===== src/rtl/clkdiv_pkg.sv =====
// clkdiv_pkg: shared definitions for the programmable clock-enable generator.
//   - CNT_W_DEF     : default width of the half-period counter and divisor
//   - DEF_HALF_1HZ  : reset half-period (1 Hz output from a 50 MHz clock)
//   - state_e       : controller state encoding
//   - is_ready_state: states in which a new divisor can be accepted
package clkdiv_pkg;

    localparam int CNT_W_DEF    = 26;
    localparam int DEF_HALF_1HZ = 25_000_000;

    typedef enum logic [1:0] {
        ST_IDLE = 2'd0,
        ST_RUN  = 2'd1,
        ST_PEND = 2'd2,
        ST_STOP = 2'd3
    } state_e;

    function automatic logic is_ready_state(input state_e st);
        return (st == ST_IDLE) || (st == ST_RUN);
    endfunction

endpackage


===== src/rtl/clkdiv_if.sv =====
// clkdiv_if: firmware-facing control/status bundle of clkdiv_ctrl.
//   master: drives run, cfg_valid, cfg_half; observes status and clock outputs
//   slave : the controller side
interface clkdiv_if
    import clkdiv_pkg::*;
#(
    parameter int CNT_W = CNT_W_DEF
) ();

    logic             run;
    logic             cfg_valid;
    logic [CNT_W-1:0] cfg_half;
    logic             cfg_ready;
    logic             cfg_err;
    logic             clk_out;
    logic             tick_rise;
    logic             tick_fall;
    logic             active;

    modport master (
        output run, cfg_valid, cfg_half,
        input  cfg_ready, cfg_err, clk_out, tick_rise, tick_fall, active
    );

    modport slave (
        input  run, cfg_valid, cfg_half,
        output cfg_ready, cfg_err, clk_out, tick_rise, tick_fall, active
    );

endinterface


===== src/rtl/clkdiv_ctrl_half_period_cnt.sv =====
// half_period_cnt: counts 0..half_i-1 while enabled, wrapping to 0.
//   clk, rst_n : clock, asynchronous active-low reset
//   en_i       : advance the counter
//   clr_i      : force the counter to 0 (has priority over en_i)
//   half_i     : active half-period (never 0)
//   wrap_o     : counter is at its last value, half_i-1
module half_period_cnt
    import clkdiv_pkg::*;
#(
    parameter int CNT_W = CNT_W_DEF
) (
    input  logic             clk,
    input  logic             rst_n,
    input  logic             en_i,
    input  logic             clr_i,
    input  logic [CNT_W-1:0] half_i,
    output logic             wrap_o
);

    localparam logic [CNT_W-1:0] ONE = CNT_W'(1);

    logic [CNT_W-1:0] cnt_q;
    logic [CNT_W-1:0] cnt_d;

    assign wrap_o = (cnt_q == (half_i - ONE));

    // Next count: clear, wrap or increment.
    always_comb begin
        cnt_d = cnt_q;
        if (clr_i) begin
            cnt_d = '0;
        end else if (en_i) begin
            if (wrap_o) begin
                cnt_d = '0;
            end else begin
                cnt_d = cnt_q + ONE;
            end
        end else begin
            cnt_d = cnt_q;
        end
    end

    // Counter register.
    always_ff @(posedge clk or negedge rst_n) begin
        if (!rst_n) begin
            cnt_q <= '0;
        end else begin
            cnt_q <= cnt_d;
        end
    end

endmodule


===== src/rtl/clkdiv_ctrl.sv =====
// clkdiv_ctrl: runtime-programmable, glitch-free clock divider / tick generator.
//   clk50m : system clock
//   rst_n  : asynchronous active-low reset (deassertion synchronised externally)
//   bus    : run level, cfg_valid/cfg_half/cfg_ready handshake, cfg_err pulse,
//            clk_out square wave, tick_rise/tick_fall enables, active status.
// New divisors accepted while running are held pending and applied only at the
// end of a full period (the low-phase wrap), so clk_out never produces a runt.
module clkdiv_ctrl
    import clkdiv_pkg::*;
#(
    parameter int          CNT_W    = CNT_W_DEF,
    parameter int unsigned DEF_HALF = DEF_HALF_1HZ
) (
    input  logic        clk50m,
    input  logic        rst_n,
    clkdiv_if.slave     bus
);

    state_e           state_q, state_d;
    logic [CNT_W-1:0] half_q, half_d;
    logic [CNT_W-1:0] pend_half_q, pend_half_d;
    logic             pend_vld_q, pend_vld_d;
    logic             clk_out_q, clk_out_d;
    logic             tick_rise_q, tick_rise_d;
    logic             tick_fall_q, tick_fall_d;
    logic             cfg_err_q, cfg_err_d;
    logic             active_q, active_d;
    logic             cfg_ready_q, cfg_ready_d;

    logic xfer_s, cfg_zero_s, xfer_ok_s;
    logic wrap_s, go_idle_s, cnt_clr_s, cnt_en_s;

    assign xfer_s     = bus.cfg_valid & cfg_ready_q;
    assign cfg_zero_s = (bus.cfg_half == '0);
    assign xfer_ok_s  = xfer_s & ~cfg_zero_s;
    assign cnt_en_s   = (state_q != ST_IDLE);

    half_period_cnt #(.CNT_W(CNT_W)) u_cnt (
        .clk    (clk50m),
        .rst_n  (rst_n),
        .en_i   (cnt_en_s),
        .clr_i  (cnt_clr_s),
        .half_i (half_q),
        .wrap_o (wrap_s)
    );

    // Next-state, divisor bookkeeping and registered-output decode.
    always_comb begin
        state_d     = state_q;
        half_d      = half_q;
        pend_half_d = pend_half_q;
        pend_vld_d  = pend_vld_q;
        clk_out_d   = clk_out_q;
        tick_rise_d = 1'b0;
        tick_fall_d = 1'b0;
        cfg_err_d   = xfer_s & cfg_zero_s;
        go_idle_s   = 1'b0;
        cnt_clr_s   = 1'b0;

        case (state_q)
            ST_IDLE: begin
                // A divisor given together with the start is used from that period.
                if (xfer_ok_s) begin
                    half_d = bus.cfg_half;
                end else begin
                    half_d = half_q;
                end
                if (bus.run) begin
                    state_d     = ST_RUN;
                    clk_out_d   = 1'b1;
                    tick_rise_d = 1'b1;
                end else begin
                    state_d = ST_IDLE;
                end
            end
            ST_RUN, ST_PEND: begin
                if ((state_q == ST_RUN) && xfer_ok_s) begin
                    pend_half_d = bus.cfg_half;
                    pend_vld_d  = 1'b1;
                end else begin
                    pend_vld_d  = pend_vld_q;
                end
                if (!bus.run) begin
                    // Stop: finish a high phase; a low phase ends immediately.
                    if (clk_out_q && !wrap_s) begin
                        state_d = ST_STOP;
                    end else begin
                        go_idle_s   = 1'b1;
                        tick_fall_d = clk_out_q;
                    end
                end else if (wrap_s) begin
                    clk_out_d   = ~clk_out_q;
                    tick_rise_d = ~clk_out_q;
                    tick_fall_d = clk_out_q;
                    // Low-phase wrap is the full-period boundary.
                    if (pend_vld_q && !clk_out_q) begin
                        half_d     = pend_half_q;
                        pend_vld_d = 1'b0;
                        state_d    = ST_RUN;
                    end else begin
                        state_d = pend_vld_d ? ST_PEND : ST_RUN;
                    end
                end else begin
                    state_d = pend_vld_d ? ST_PEND : ST_RUN;
                end
            end
            ST_STOP: begin
                if (wrap_s) begin
                    go_idle_s   = 1'b1;
                    tick_fall_d = 1'b1;
                end else begin
                    state_d = ST_STOP;
                end
            end
            default: begin
                go_idle_s = 1'b1;
            end
        endcase

        // Entry to IDLE: park the output low and commit any pending divisor.
        if (go_idle_s) begin
            state_d    = ST_IDLE;
            clk_out_d  = 1'b0;
            cnt_clr_s  = 1'b1;
            half_d     = pend_vld_d ? pend_half_d : half_q;
            pend_vld_d = 1'b0;
        end else begin
            cnt_clr_s = 1'b0;
        end

        active_d    = (state_d != ST_IDLE);
        cfg_ready_d = is_ready_state(state_d);
    end

    // State, divisor and output registers.
    always_ff @(posedge clk50m or negedge rst_n) begin
        if (!rst_n) begin
            state_q     <= ST_IDLE;
            half_q      <= CNT_W'(DEF_HALF);
            pend_half_q <= '0;
            pend_vld_q  <= 1'b0;
            clk_out_q   <= 1'b0;
            tick_rise_q <= 1'b0;
            tick_fall_q <= 1'b0;
            cfg_err_q   <= 1'b0;
            active_q    <= 1'b0;
            cfg_ready_q <= 1'b1;
        end else begin
            state_q     <= state_d;
            half_q      <= half_d;
            pend_half_q <= pend_half_d;
            pend_vld_q  <= pend_vld_d;
            clk_out_q   <= clk_out_d;
            tick_rise_q <= tick_rise_d;
            tick_fall_q <= tick_fall_d;
            cfg_err_q   <= cfg_err_d;
            active_q    <= active_d;
            cfg_ready_q <= cfg_ready_d;
        end
    end

    assign bus.clk_out   = clk_out_q;
    assign bus.tick_rise = tick_rise_q;
    assign bus.tick_fall = tick_fall_q;
    assign bus.cfg_err   = cfg_err_q;
    assign bus.active    = active_q;
    assign bus.cfg_ready = cfg_ready_q;

endmodule

===== src/flat_wrapper.sv =====
// flat-port wrapper written by rule: the top's interface ports become plain ports
module clkdiv_ctrl_flat import clkdiv_pkg::*;
#(
    parameter int          CNT_W    = CNT_W_DEF,
    parameter int unsigned DEF_HALF = DEF_HALF_1HZ
)
  (clk50m, rst_n, bus_run, bus_cfg_valid, bus_cfg_half, bus_cfg_ready, bus_cfg_err, bus_clk_out, bus_tick_rise, bus_tick_fall, bus_active);
  clkdiv_if #(.CNT_W(CNT_W)) bus_i ();
  input  logic clk50m;
  input  logic rst_n;
  input wire logic [$bits(bus_i.run)-1:0] bus_run;
  input wire logic [$bits(bus_i.cfg_valid)-1:0] bus_cfg_valid;
  input wire logic [$bits(bus_i.cfg_half)-1:0] bus_cfg_half;
  output wire logic [$bits(bus_i.cfg_ready)-1:0] bus_cfg_ready;
  output wire logic [$bits(bus_i.cfg_err)-1:0] bus_cfg_err;
  output wire logic [$bits(bus_i.clk_out)-1:0] bus_clk_out;
  output wire logic [$bits(bus_i.tick_rise)-1:0] bus_tick_rise;
  output wire logic [$bits(bus_i.tick_fall)-1:0] bus_tick_fall;
  output wire logic [$bits(bus_i.active)-1:0] bus_active;
  assign bus_i.run = bus_run;
  assign bus_i.cfg_valid = bus_cfg_valid;
  assign bus_i.cfg_half = bus_cfg_half;
  assign bus_cfg_ready = bus_i.cfg_ready;
  assign bus_cfg_err = bus_i.cfg_err;
  assign bus_clk_out = bus_i.clk_out;
  assign bus_tick_rise = bus_i.tick_rise;
  assign bus_tick_fall = bus_i.tick_fall;
  assign bus_active = bus_i.active;
  clkdiv_ctrl #(.CNT_W(CNT_W), .DEF_HALF(DEF_HALF)) u_core (.clk50m(clk50m), .rst_n(rst_n), .bus(bus_i));
endmodule

===== config.mk =====
export PLATFORM = ihp-sg13g2
export DESIGN_NAME = clkdiv_ctrl_flat
export DESIGN_NICKNAME = d
export VERILOG_FILES = /design/src/rtl/clkdiv_pkg.sv /design/src/rtl/clkdiv_if.sv /design/src/rtl/clkdiv_ctrl_half_period_cnt.sv /design/src/rtl/clkdiv_ctrl.sv /design/src/flat_wrapper.sv
export SDC_FILE = /design/constraint.sdc
export NUM_CORES = 1
export LEC_CHECK = 0
export BUFFER_PORTS_ARGS = -buffer_cell sg13g2_buf_2
export CORE_MARGIN = 17
export CORE_UTILIZATION = 50
export CTS_CLUSTER_SIZE = 5
export DETAILED_ROUTE_END_ITERATION = 10
export GPL_TIMING_DRIVEN = 1
export PLACE_DENSITY = 0.69
export SLEW_MARGIN = 20
export SYNTH_ARGS = -nofsm -noshare
export SYNTH_HDL_FRONTEND = slang
export SYNTH_SLANG_ARGS = --single-unit

===== constraint.sdc =====
create_clock -name clk50m -period 2.5 [get_ports clk50m]
set_input_delay 0.25 -clock clk50m [delete_from_list [all_inputs] [get_ports clk50m]]
set_output_delay 0.25 -clock clk50m [all_outputs]
set_load 0.01 [all_outputs]

### Word level (Yosys, flattened, before mapping)

Index checks and enable logic that the tools add are counted.

* $add $sub $neg: 2
* $mul: 0
* div/mod/pow operators: 0
* magnitude comparators: 0
* eq/ne operators: 11
* shifts and indexed selects: 0
* muxes and demuxes: 46
* bitwise gates (word level): 5
* reduce and logical (&&, ||, !) cells: 16

Operator list (number)
* $mux W26: 11
* $pmux W26 S2: 1
* $add A26 B1 Y26 const B: 1
* $eq A26 B26 Y1: 1
* $logic_not A26 Y1: 1
* $sub A26 B1 Y26 const B: 1
* $mux W1: 22
* $mux W2: 7
* $ne A3 B1 Y1 const B: 3
* $pmux W1 S2: 4
* $ne A3 B2 Y1 const B: 2
* $pmux W2 S3: 1
* $reduce_and A6 Y1: 1
* $reduce_bool A2 Y1: 3
* $eq A2 B1 Y1 const B: 2
* $eq A2 B2 Y1 const B: 2
* $logic_not A2 Y1: 2
* $reduce_and A4 Y1: 1
* $and A1 B1 Y1: 3
* $logic_and A1 B1 Y1: 3
* $reduce_bool A3 Y1: 1
* $logic_not A1 Y1: 2
* $ne A2 B2 Y1 const B: 1
* $not A1 Y1: 2
* 2 further kinds: 2

* register bits: 87
* latch bits: 0
* bits in writable memories: 0
* bits in read-only memories: 0
* bits of input ports: 30
* output and inout bits: 6
* logic and storage cells: 91
* memories kept: 0

### Depth between registers and ports, before layout

Gate-level depths: netlist (run 1).

* depth after elaboration: 14
* gate-level depth with buffers: 14
* mapped depth without buffers: 9

### By module

A second synthesis (run 1) with hierarchy kept.

* cell total of the unflattened synthesis: 517
* area, all modules: 9333.1 um2

Modules (own cells, without submodules)
* clkdiv_ctrl: instances 1, cells an instance 245, area each 5296.2 um2, sequential area each 2988.3 um2
* half_period_cnt: instances 1, cells an instance 272, area each 4036.9 um2, sequential area each 1273.7 um2

### Least setup slack after synthesis (run 1)

Ideal clock, no wire load.

* path type: register -> register
* start point: reg u_core.half_q[6]
* end point: reg u_core.half_q[16]
* library setup time: 0.122 ns
* arrival time: 1.932 ns
* data required time: 2.378 ns
* setup slack: 0.446 ns
* stages on the path, launching flop included: 15
* path buffers: 5
* clock period less this slack: 2.054 ns
* cell sequence: dfrbpq_1 -> nor2b_1 -> buf_1 -> nand4_1 -> buf_1 -> nor4_1 -> mux2_1 -> a22oi_1 -> nand4_1 -> buf_4 -> a21o_1 -> buf_4 -> buf_4 -> mux2_1 -> mux2_1

* word-level cells in the longest chain between the ends: 9
* elaborated cells between the ends (all ways): 19
* classes of those cells: add/sub (1); eq/ne (6); mux (8); reduce/logical (4)

RTL lines
* start: declaration: RTL line clkdiv_ctrl.sv:20 `logic [CNT_W-1:0] half_q, half_d;`
* start signal: assignment: RTL line clkdiv_ctrl.sv:139 `half_q <= CNT_W'(DEF_HALF);`
* start signal: assignment: RTL line clkdiv_ctrl.sv:150 `half_q <= half_d;`
* $sub A26 B1 Y26 (*): RTL line clkdiv_ctrl_half_period_cnt.sv:25 `assign wrap_o = (cnt_q == (half_i - ONE));`
* $eq A26 B26 Y1 (*): RTL line clkdiv_ctrl_half_period_cnt.sv:25
* $logic_not A1 Y1: RTL line clkdiv_ctrl.sv:85 `if (clk_out_q && !wrap_s) begin`
* $logic_and A1 B1 Y1: RTL line clkdiv_ctrl.sv:85
* $mux W1: RTL line clkdiv_ctrl.sv:85
* $mux W1: RTL line clkdiv_ctrl.sv:83 `if (!bus.run) begin`
* $pmux W1 S2: RTL line clkdiv_ctrl.sv:60 `case (state_q)`
* $ne A3 B1 Y1 (no line) (tied with other cells)
* $reduce_and A6 Y1 (no line)

Mark *: on every way between the ends. The rest lies on a longest branch, timed or not.
A chain may end at the register's enable or synchronous reset.

### Worst setup path in the final report (run 1)

* start point: reg u_core.half_q[3]
* end point: reg u_core.half_q[6]

Same word-level chain as after synthesis.

==> flow_summary.yaml, run 1 <==
status:
  status: "finished with violations"
  violations: "fanout limit"
cts:
  htreeDepth: 4
  clk_latency_ns: 0.34
  cts_hold_buffers: 0
  cts_buffers: 17
  clockBufferDepth: 2
  cts_tree: "built"
  path_clk_slew_ns: 0.04
  clock_sinks: 87
  clockRootBuffer: "buf_4"
routing:
  vias: 4059
  drt_first_pass_iters: 4
  drt_iter0_drc: 242
  ant_nets: 0
  wl_mm: 16.23
  drc_errors: 0
  wl_per_cell_um: 25.45
  viasPerCell: 6.362
place:
  place_congestion: 0.5034
  pre_cts_slack_ns: 0.004477
  dp_hpwl_mm: 12.62
  numPortBuffers: 35
setup_path:
  startpoint_type: "register"
  slowest_delay_ns: 0.23
  path_cells: "nor3_1, nand2_2, buf_1, nor4_2, mux2_1, a22oi_1, nand4_1, buf_1, a21o_1, buf_1, mux2_1, mux2_1"
  r2r_start: "u_core.half_q[3]"
  critPathCaptureType: "register"
  crit_type: "reg2reg"
  path_max_fanout: 7
  timing.critical_path.from: "u_core.half_q[3]"
  worst_path_dominant_cell_family: "simple AND/OR/NAND/NOR gates"
  cp.arrival_ns: 2.56
  crit_buf_inv: 3
  crit_required_ns: 2.72
  worst_path_max_delay_cell: "a21o_1"
power_and_ir_drop:
  switching_power_mw: 0.7071
  peakVddDrop_uv: 4086
  power_density_nw_per_um2: 343.1
  comb_power_share: 0.134
  seqPwrFrac: 0.627
  power_leakage_nw: 578.0
  clock_power_share: 0.239
  switching_share: 0.1970
  total_power_mw: 3.589
  power.internal_mw: 2.881
grt:
  grt_overflow: 0
  grt_max_degree: 17
  grt_usage: 0.07643
  grt_first_pass_wirelength_mm: 25.99
  first_global_vias: 4117
  antenna_found_initial: 0
timing:
  tightest_slew_ns: 0.3010
  final.setup_skew_ns: 0.005627
  slew_violations: 0
  min_period_over_period: 0.9345
  whs_ns: 0.09143
  setup_viol: 0
  drv_fanout: 1
  hold_violations: 0
  setup_slack_ns: 0.1637
  fmax_mhz: 428.0
  layout_min_cycle_time_ns: 2.336
  slew-limit-headroom: 0.8800
die:
  die_h_um: 172.6
  num_rows: 36
  n_tap_cell: 0
  io_pins: 36
  start_util: 0.5103
  dieArea_um2: 29780
  die_w_um: 172.6
  core_um2: 18810
yosys:
  synth_area_um2: 9600
  synth.yosys.seq_area_share: 0.4440
  synth_warnings: 1
  synthCells: 554
  yosysUniqueCellTypes: 32
  avgSynthCellArea_um2: 17.33
  synth-seq-cells: 87
  syn_nets: 584
finish:
  nNetsFinal: 661
  drive_above_1_share: 0.1129
  n_antenna_cell: 0
  syn_to_final_growth_pct: 8.977
  fillCellCount: 1029
job:
  cap_violations: 0
worst_hold_path:
  hold_path.class: "in2reg"
  worstHoldStart: "bus_cfg_valid"
-- sequential cells by signal (all words and copies together) (netlist names) --
signal,count
u_core.bus.tick_fall,1
u_core.pend_vld_q,1
u_core.bus.cfg_ready,1
u_core.bus.clk_out,1
u_core.bus.cfg_err,1
u_core.pend_half_q,26
u_core.bus.active,1
u_core.u_cnt.cnt_q,26
u_core.bus.tick_rise,1
u_core.state_q,2
u_core.half_q,26
-- cells in the mapped netlist, drive strengths merged --
cell | instances | area share
a21o | 6 | 0.0079
a21oi | 32 | 0.030
a221oi | 2 | 0.0030
a22oi | 5 | 0.0057
and2 | 21 | 0.020
and3 | 4 | 0.0053
and4 | 7 | 0.011
buf | 34 | 0.041
dfrbpq | 87 | 0.44
inv | 32 | 0.018
mux2 | 88 | 0.17
nand2 | 20 | 0.015
nand2b | 15 | 0.014
nand3 | 18 | 0.017
nand3b | 6 | 0.0079
nand4 | 13 | 0.015
nor2 | 48 | 0.036
nor2b | 15 | 0.014
nor3 | 16 | 0.017
nor4 | 16 | 0.018
o21ai | 15 | 0.014
or2 | 5 | 0.0047
or3 | 4 | 0.0053
or4 | 3 | 0.0045
xnor2 | 20 | 0.030
xor2 | 22 | 0.033
-- cell families (layout without fill, tap and decap cells) --
family | after synthesis | after routing | synth area share
xor+xnor | 42 | 42 | 0.06351
mux | 88 | 88 | 0.1663
buf+inv | 66 | 150 | 0.05954
compound gates | 60 | 60 | 0.06103
simple gates | 211 | 211 | 0.2056
flops | 87 | 87 | 0.4440
-- metrics by stage --
stage               cell area (um2)  TNS [ns]  cells  utilization
global route                  10460   -0.4959    638       0.5561
finish                        10460         0    638       0.5561
global placement               9918         0    603       0.5272
detailed placement             9918         0    603       0.5272
CTS                           10370         0    630       0.5514
floorplan                      9600         0    554            -
-- cell type report --
cell class	instances	area [um2]	area share
clock buffer	17	391.9	0.03746
clock inverter	9	48.99	0.004683
multi-input combinational	401	4795	0.4584
timing repair buffer	92	789.3	0.07544
sequential	87	4262	0.4074
inverter	32	174.2	0.01665
-- layer usage --
layer   wire [um]  track usage  vias up
Metal2       8816       0.1923     1811
Metal3       6900       0.1198      100
Metal1          -            -     2146
Metal5          3            0        -
Metal4        514     0.001688        2
-- power groups by stage --
stage	combinational (mW)	clock (mW)	sequential (mW)
floorplan	0.370	0	2.23
global placement	0.451	0	2.26
detailed placement	0.471	0	2.27
CTS	0.474	0.875	2.25
global route	0.537	0.931	2.27
finish	0.481	0.857	2.25
-- final timing paths --
path	slack, ns	depth (start not counted)	endpoint
min in group asynchronous	0.13	1	u_core.pend_half_q[21]
worst max-delay path	0.16	12	u_core.half_q[6]
worst min-delay path	0.09	3	u_core.bus.cfg_err
worst min register to register	0.29	1	u_core.bus.cfg_err
max in group asynchronous	1.69	4	u_core.pend_half_q[11]
worst max register to register	0.16	12	u_core.half_q[6]
-- cells in the final DEF (no fill, tap or decap), drive strengths merged, types with 20 or more instances in the layout --
master	n
xnor2	20
mux2	88
xor2	22
a21oi	32
nand2	20
inv	41
and2	21
dfrbpq	87
nor2	48
buf	109
-- worst reg2reg max path, delay by kind of cell, from the launching register on --
family | cells | stage delay [ns]
AOI/OAI and AO/OA | 2 | 0.32
buffers and inverters | 3 | 0.45
DFF | 1 | 0.21
muxes | 3 | 0.50
and+or+nand+nor | 4 | 0.75
-- timing repair --
item	CTS	global route
hold endpoints to repair	0	0
setup endpoints to repair	11	50
setup buffers	1	8
pin swaps	1	2
resized for setup	0	4
Power figures use the tool's default switching activity.
==> inputs of run 2 (changes only) <==
--- a/config.mk
+++ b/config.mk
@@ -12,7 +12,8 @@
 export DETAILED_ROUTE_END_ITERATION = 10
 export GPL_TIMING_DRIVEN = 1
 export PLACE_DENSITY = 0.69
-export SLEW_MARGIN = 20
+export RECOVER_POWER = 100
+export SLEW_MARGIN = 5
 export SYNTH_ARGS = -nofsm -noshare
 export SYNTH_HDL_FRONTEND = slang
 export SYNTH_SLANG_ARGS = --single-unit
==> run 2 against run 1 <==
The flow still finishes with violations (fanout limit). Register-to-register slack barely moved. Final area fell by 0.19%. Die area did not move. Worst hold slack improved by 0.0016 ns. Flip-flop and latch count did not move. Global-route usage did not move. Utilization fell by 0.11 points. Sequential power barely moved. Non-clock buffer count did not move. Clock power barely moved. Critical path type unchanged.
==> flow_summary.yaml, run 2 (synthesized netlist as in run 1, its figures left out) <==
routing:
  wl_mm: 16.22
  viasPerCell: 6.370
  vias: 4064
  drt_first_pass_iters: 4
  drt_iter0_drc: 253
  drc_errors: 0
  ant_nets: 0
  wl_per_cell_um: 25.42
grt:
  antenna_found_initial: 0
  grt_usage: 0.07643
  use_metal2: 0.1923
  grt_busiest_layer: "Metal2"
  grt_max_degree: 17
  use_metal4: 0.001688
  use_metal3: 0.1198
  grt_first_pass_wirelength_mm: 25.99
  first_global_vias: 4117
  grt_overflow: 0
timing:
  tns_ns: 0
  slew-limit-headroom: 0.8799
  fmax_mhz: 427.6
  setup_slack_ns: 0.1615
  setup_viol: 0
  layout_min_cycle_time_ns: 2.339
  drv_fanout: 1
  final.setup_skew_ns: 0.005722
  min_period_over_period: 0.9354
  hold_violations: 0
  tightest_slew_ns: 0.3011
  slew_violations: 0
  whs_ns: 0.09303
die:
  die_h_um: 172.6
  core_um2: 18810
  start_util: 0.5103
  dieArea_um2: 29780
  n_tap_cell: 0
  io_pins: 36
  num_rows: 36
  die_w_um: 172.6
finish:
  n_antenna_cell: 0
  syn_to_final_growth_pct: 8.770
  layoutNonFillerInstCount: 638
  nNetsFinal: 661
  reg_top3: "u_core.half_q: 26 flops, u_core.pend_half_q: 26 flops, u_core.u_cnt.cnt_q: 26 flops"
  fillCellCount: 1032
  register_area_um2: 4262
  stdcell_area_um2: 10440
  multi_input_area_um2: 4795
  layout_commonest_cell: "mux2_1"
  drive_above_1_share: 0.09561
  layout_common_cells: "mux2_1, dfrbpq_1, buf_1"
place:
  place_congestion: 0.5034
  dp_cells: 603
  pre_cts_slack_ns: 0.004477
  numPortBuffers: 35
  dpl_cell_area_um2: 9918
  dp_hpwl_mm: 12.62
cts:
  clockBufferDepth: 2
  clockRootBuffer: "buf_4"
  path_clk_slew_ns: 0.04
  clk_latency_ns: 0.34
  htreeDepth: 4
  cts_tree: "built"
  clock_sinks: 87
  cts_buffers: 17
setup_path:
  path_max_fanout: 7
  critPathCaptureType: "register"
  crit_required_ns: 2.72
  cp.arrival_ns: 2.56
  crit_type: "reg2reg"
  startpoint_type: "register"
power_and_ir_drop:
  peakVddDrop_uv: 4087
  power_density_nw_per_um2: 343.4
  power_leakage_nw: 578.3
status:
  violations: "fanout limit"
  status: "finished with violations"
job:
  cap_violations: 0
worst_hold_path:
  hold_path.class: "in2reg"
run 2: what timing repair did:
item,4_1_cts,5_1_grt
endpoints found under the setup margin,11,50
hold buffers,0,0
endpoints found under the hold margin,0,0
resized for setup,0,4
setup buffers,1,8
pin swaps,1,2
cloned,0,0
run 2: worst paths after layout:
path                       depth (start not counted)                 start                      to  slack (ns)
max                                               12      u_core.half_q[3]        u_core.half_q[6]        0.16
min                                                3         bus_cfg_valid      u_core.bus.cfg_err        0.09
max reg2reg                                       12      u_core.half_q[3]        u_core.half_q[6]        0.16
min reg2reg                                        1  u_core.bus.cfg_ready      u_core.bus.cfg_err        0.29
max in group asynchronous                          4                 rst_n  u_core.pend_half_q[10]        1.53
min in group asynchronous                          1                 rst_n  u_core.pend_half_q[22]        0.18
run 2: area by class of cell:
type / instances / share of cell area
multi-input cells: 401 / 0.4593
flip-flops and latches: 87 / 0.4082
repair buffers: 92 / 0.07367
clock buffers: 17 / 0.03753
inverters: 32 / 0.01668
clock inverters: 9 / 0.004692
run 2: metal layers:
metal   routed length, um  vias up
Metal3               6852      103
Metal5                 33        -
Metal4                488        6
Metal2               8847     1809
Metal1                  -     2146
run 2: per-stage QoR:
step,utilization,power (mW)
floorplan,-,2.599
global placement,0.5272,2.714
detailed placement,0.5272,2.743
CTS,0.5514,3.602
global route,0.5551,3.741
finish,0.5551,3.586
run 2: report_power, final:
part | switching, mW | total [mW] | internal, mW
clock | 0.360 | 0.854 | 0.493
combinational | 0.223 | 0.480 | 0.256
sequential | 0.121 | 2.25 | 2.13
run 2: critical path, stage by stage, from the launching register on:
cell,delay [ns]
dfrbpq_1,0.21
nor3_1,0.22
nand2_2,0.17
buf_1,0.13
nor4_2,0.22
mux2_1,0.22
a22oi_1,0.09
nand4_1,0.14
buf_1,0.16
a21o_1,0.23
buf_1,0.16
mux2_1,0.16
mux2_1,0.12
==> inputs of run 3 (changes only) <==
--- a/config.mk
+++ b/config.mk
@@ -7,13 +7,13 @@
 export LEC_CHECK = 0
 export BUFFER_PORTS_ARGS = -buffer_cell sg13g2_buf_2
 export CORE_MARGIN = 17
-export CORE_UTILIZATION = 50
+export CORE_UTILIZATION = 25
 export CTS_CLUSTER_SIZE = 5
 export DETAILED_ROUTE_END_ITERATION = 10
 export GPL_TIMING_DRIVEN = 1
-export PLACE_DENSITY = 0.69
 export RECOVER_POWER = 100
 export SLEW_MARGIN = 5
 export SYNTH_ARGS = -nofsm -noshare
 export SYNTH_HDL_FRONTEND = slang
+export SYNTH_HIERARCHICAL = 1
 export SYNTH_SLANG_ARGS = --single-unit
==> constraint.sdc (replaced) <==
create_clock -name clk50m -period 2.5 [get_ports clk50m]
set_input_delay 0.25 -clock clk50m [delete_from_list [all_inputs] [get_ports clk50m]]
set_output_delay 0.25 -clock clk50m [all_outputs]
set_load 0.1 [all_outputs]
==> run 3 against run 2 <==
The run still ends with fanout limit unresolved. Critical path depth rose by 4. Clock skew rose by 0.0020 ns. Largest cell class unchanged. Clock power rose by 70%. Critical path type unchanged. Die area rose by 73%. Cell count rose by 0.78%. Routed wire length fell by 2.4%.
==> flow_summary.yaml, run 3 <==
status:
  status: "finished with violations"
  violations: "fanout limit"
power_and_ir_drop:
  power_leakage_nw: 1652
  switching_power_mw: 1.321
  comb_power_share: 0.242
  switching_share: 0.2383
  power_density_nw_per_um2: 505.4
  seqPwrFrac: 0.496
  power.internal_mw: 4.220
  clock_power_share: 0.262
  total_power_mw: 5.542
  peakVddDrop_uv: 4896
routing:
  wl_mm: 15.83
  drc_errors: 0
  viasPerCell: 6.121
  drt_first_pass_iters: 4
  wl_per_cell_um: 24.62
  vias: 3936
  ant_nets: 0
  drt_iter0_drc: 177
yosys:
  yosys-top-cells-count: "dfrbpq_1, mux2_1, o21ai_1"
  synth_area_leaders: "dfrbpq_1, mux2_1, xnor2_1"
  yosysUniqueCellTypes: 37
  yosysTopAreaCell: "dfrbpq_1"
  synth-seq-cells: 87
  synth_most_common_cell: "dfrbpq_1"
  synth_warnings: 5
  synth.yosys.seq_area_share: 0.4567
  synthCells: 517
  synth_area_um2: 9333
  synth_top_area_frac: 0.4567
  syn_nets: 547
  synthFlopType: "dfrbpq_1"
  avgSynthCellArea_um2: 18.05
setup_path:
  crit_type: "reg2reg"
  worst_path_max_delay_cell: "nor4_2"
  cp.arrival_ns: 2.63
  path_cells: "nor4_2, buf_2, nand4_1, xnor2_1, nor4_2, nand4_1, nor4_2, inv_2, a221oi_1, and2_1, a221oi_1, buf_8, buf_16, buf_16, mux2_1, o21ai_1"
  r2r_start: "u_core/half_q[3]"
  startpoint_type: "register"
  path_max_fanout: 7
  crit_buf_inv: 5
  slowest_delay_ns: 0.26
  critPathCaptureType: "register"
  timing.critical_path.from: "u_core/half_q[3]"
  crit_required_ns: 2.67
  cp_common_cell: "nor4_2"
  worst_path_dominant_cell_family: "simple AND/OR/NAND/NOR gates"
die:
  start_util: 0.2566
  num_rows: 50
  io_pins: 36
  n_tap_cell: 0
  dieArea_um2: 51630
  core_um2: 36380
  die_h_um: 227.2
  die_w_um: 227.2
timing:
  final.setup_skew_ns: 0.007765
  tightest_slew_ns: 0.4436
  slew-limit-headroom: 0.8231
  rsz0062_at_grt: "true"
  drv_fanout: 1
  layout_min_cycle_time_ns: 2.463
  slew_violations: 0
  hold_violations: 0
  min_period_over_period: 0.9851
  setup_viol: 0
  setup_slack_ns: 0.03715
  fmax_mhz: 406.0
finish:
  drive_above_1_share: 0.1742
  layoutNonFillerInstCount: 643
  utilization: 0.3014
  layout_common_cells: "dfrbpq_1, buf_1, mux2_1"
  nNetsFinal: 660
  layout_commonest_cell: "dfrbpq_1"
  reg_top3: "u_core/half_q: 26 flops, u_core/pend_half_q: 26 flops, u_core/u_cnt/cnt_q: 26 flops"
  syn_to_final_growth_pct: 17.48
  n_antenna_cell: 0
  stdcell_area_um2: 10960
cts:
  cts_buffers: 17
  clockBufferDepth: 2
  clock_sinks: 87
  cts_hold_buffers: 0
  cts_tree: "built"
  path_clk_slew_ns: 0.03
  clk_latency_ns: 0.30
  clockRootBuffer: "buf_8"
  htreeDepth: 4
grt:
  first_global_vias: 3977
  grt_first_pass_wirelength_mm: 24.74
  grt_usage: 0.04087
  antenna_found_initial: 0
  grt_overflow: 0
  grt_max_degree: 17
place:
  dpl_cell_area_um2: 9896
  dp_cells: 597
  pre_cts_slack_ns: -0.1071
  numPortBuffers: 35
  dp_hpwl_mm: 12.23
  place_congestion: 0.4915
worst_hold_path:
  hold_path.class: "in2reg"
  worstHoldStart: "bus_run"
job:
  cap_violations: 0
==> run 3: kinds of logic after synthesis <==
group	Yosys count	synth area share
simple gates	196	0.2035
flops	87	0.4567
mux	70	0.1372
compound gates	69	0.07541
buf+inv	48	0.05404
xor+xnor	47	0.07310
==> run 3: power by group through the flow <==
stage / clock [mW] / combinational, mW / sequential (mW)
after global routing: 1.53 / 1.47 / 2.80
after CTS: 1.48 / 1.28 / 2.75
after detailed placement: 0 / 1.26 / 2.76
final: 1.45 / 1.34 / 2.75
after floorplan: 0 / 0.969 / 2.74
after global placement: 0 / 1.25 / 2.75
==> run 3: path summary, 6_finish.rpt <==
kind | to | slack (ns) | cells past startpoint
hold / removal | u_core/bus.tick_rise | 0.12 | 2
hold reg to reg | u_core/half_q[13] | 0.28 | 2
max in group asynchronous | u_core/u_cnt/cnt_q[19] | 1.60 | 4
setup / recovery | u_core/half_q[22] | 0.04 | 16
setup reg to reg | u_core/half_q[22] | 0.04 | 16
min in group asynchronous | u_core/pend_half_q[4] | 0.38 | 2
==> run 3: per-layer routing <==
metal,track usage,part of all wire,wire length [um],vias to the layer above
Metal5,0,0,0,-
Metal1,-,-,-,2115
Metal4,0,0.013,208,0
Metal2,0.1017,0.56,8834,1774
Metal3,0.06546,0.43,6786,47
==> run 3: what timing repair did <==
item,CTS,global route
resized for setup,2,23
endpoints found under the setup margin,25,40
setup buffers,0,14
pin swaps,3,17
==> run 3: cell type report <==
| type | instances | area [um2] |
|---|---|---|
| timing repair buffer | 113 | 1083 |
| inverter | 29 | 166.9 |
| multi-input combinational | 382 | 4601 |
| clock inverter | 9 | 48.99 |
| clock buffer | 23 | 792.9 |
| sequential | 87 | 4271 |
| fill | 2395 | 25410 |
==> run 3: stage by stage <==
step                      setup TNS [ns]  hold WS, ns
after detailed placement          -1.848       0.2781
after floorplan                   -1.315       0.2623
after global placement            -1.046       0.2772
after CTS                              0       0.1049
after global routing              -1.796       0.1035
final                                  0       0.1215
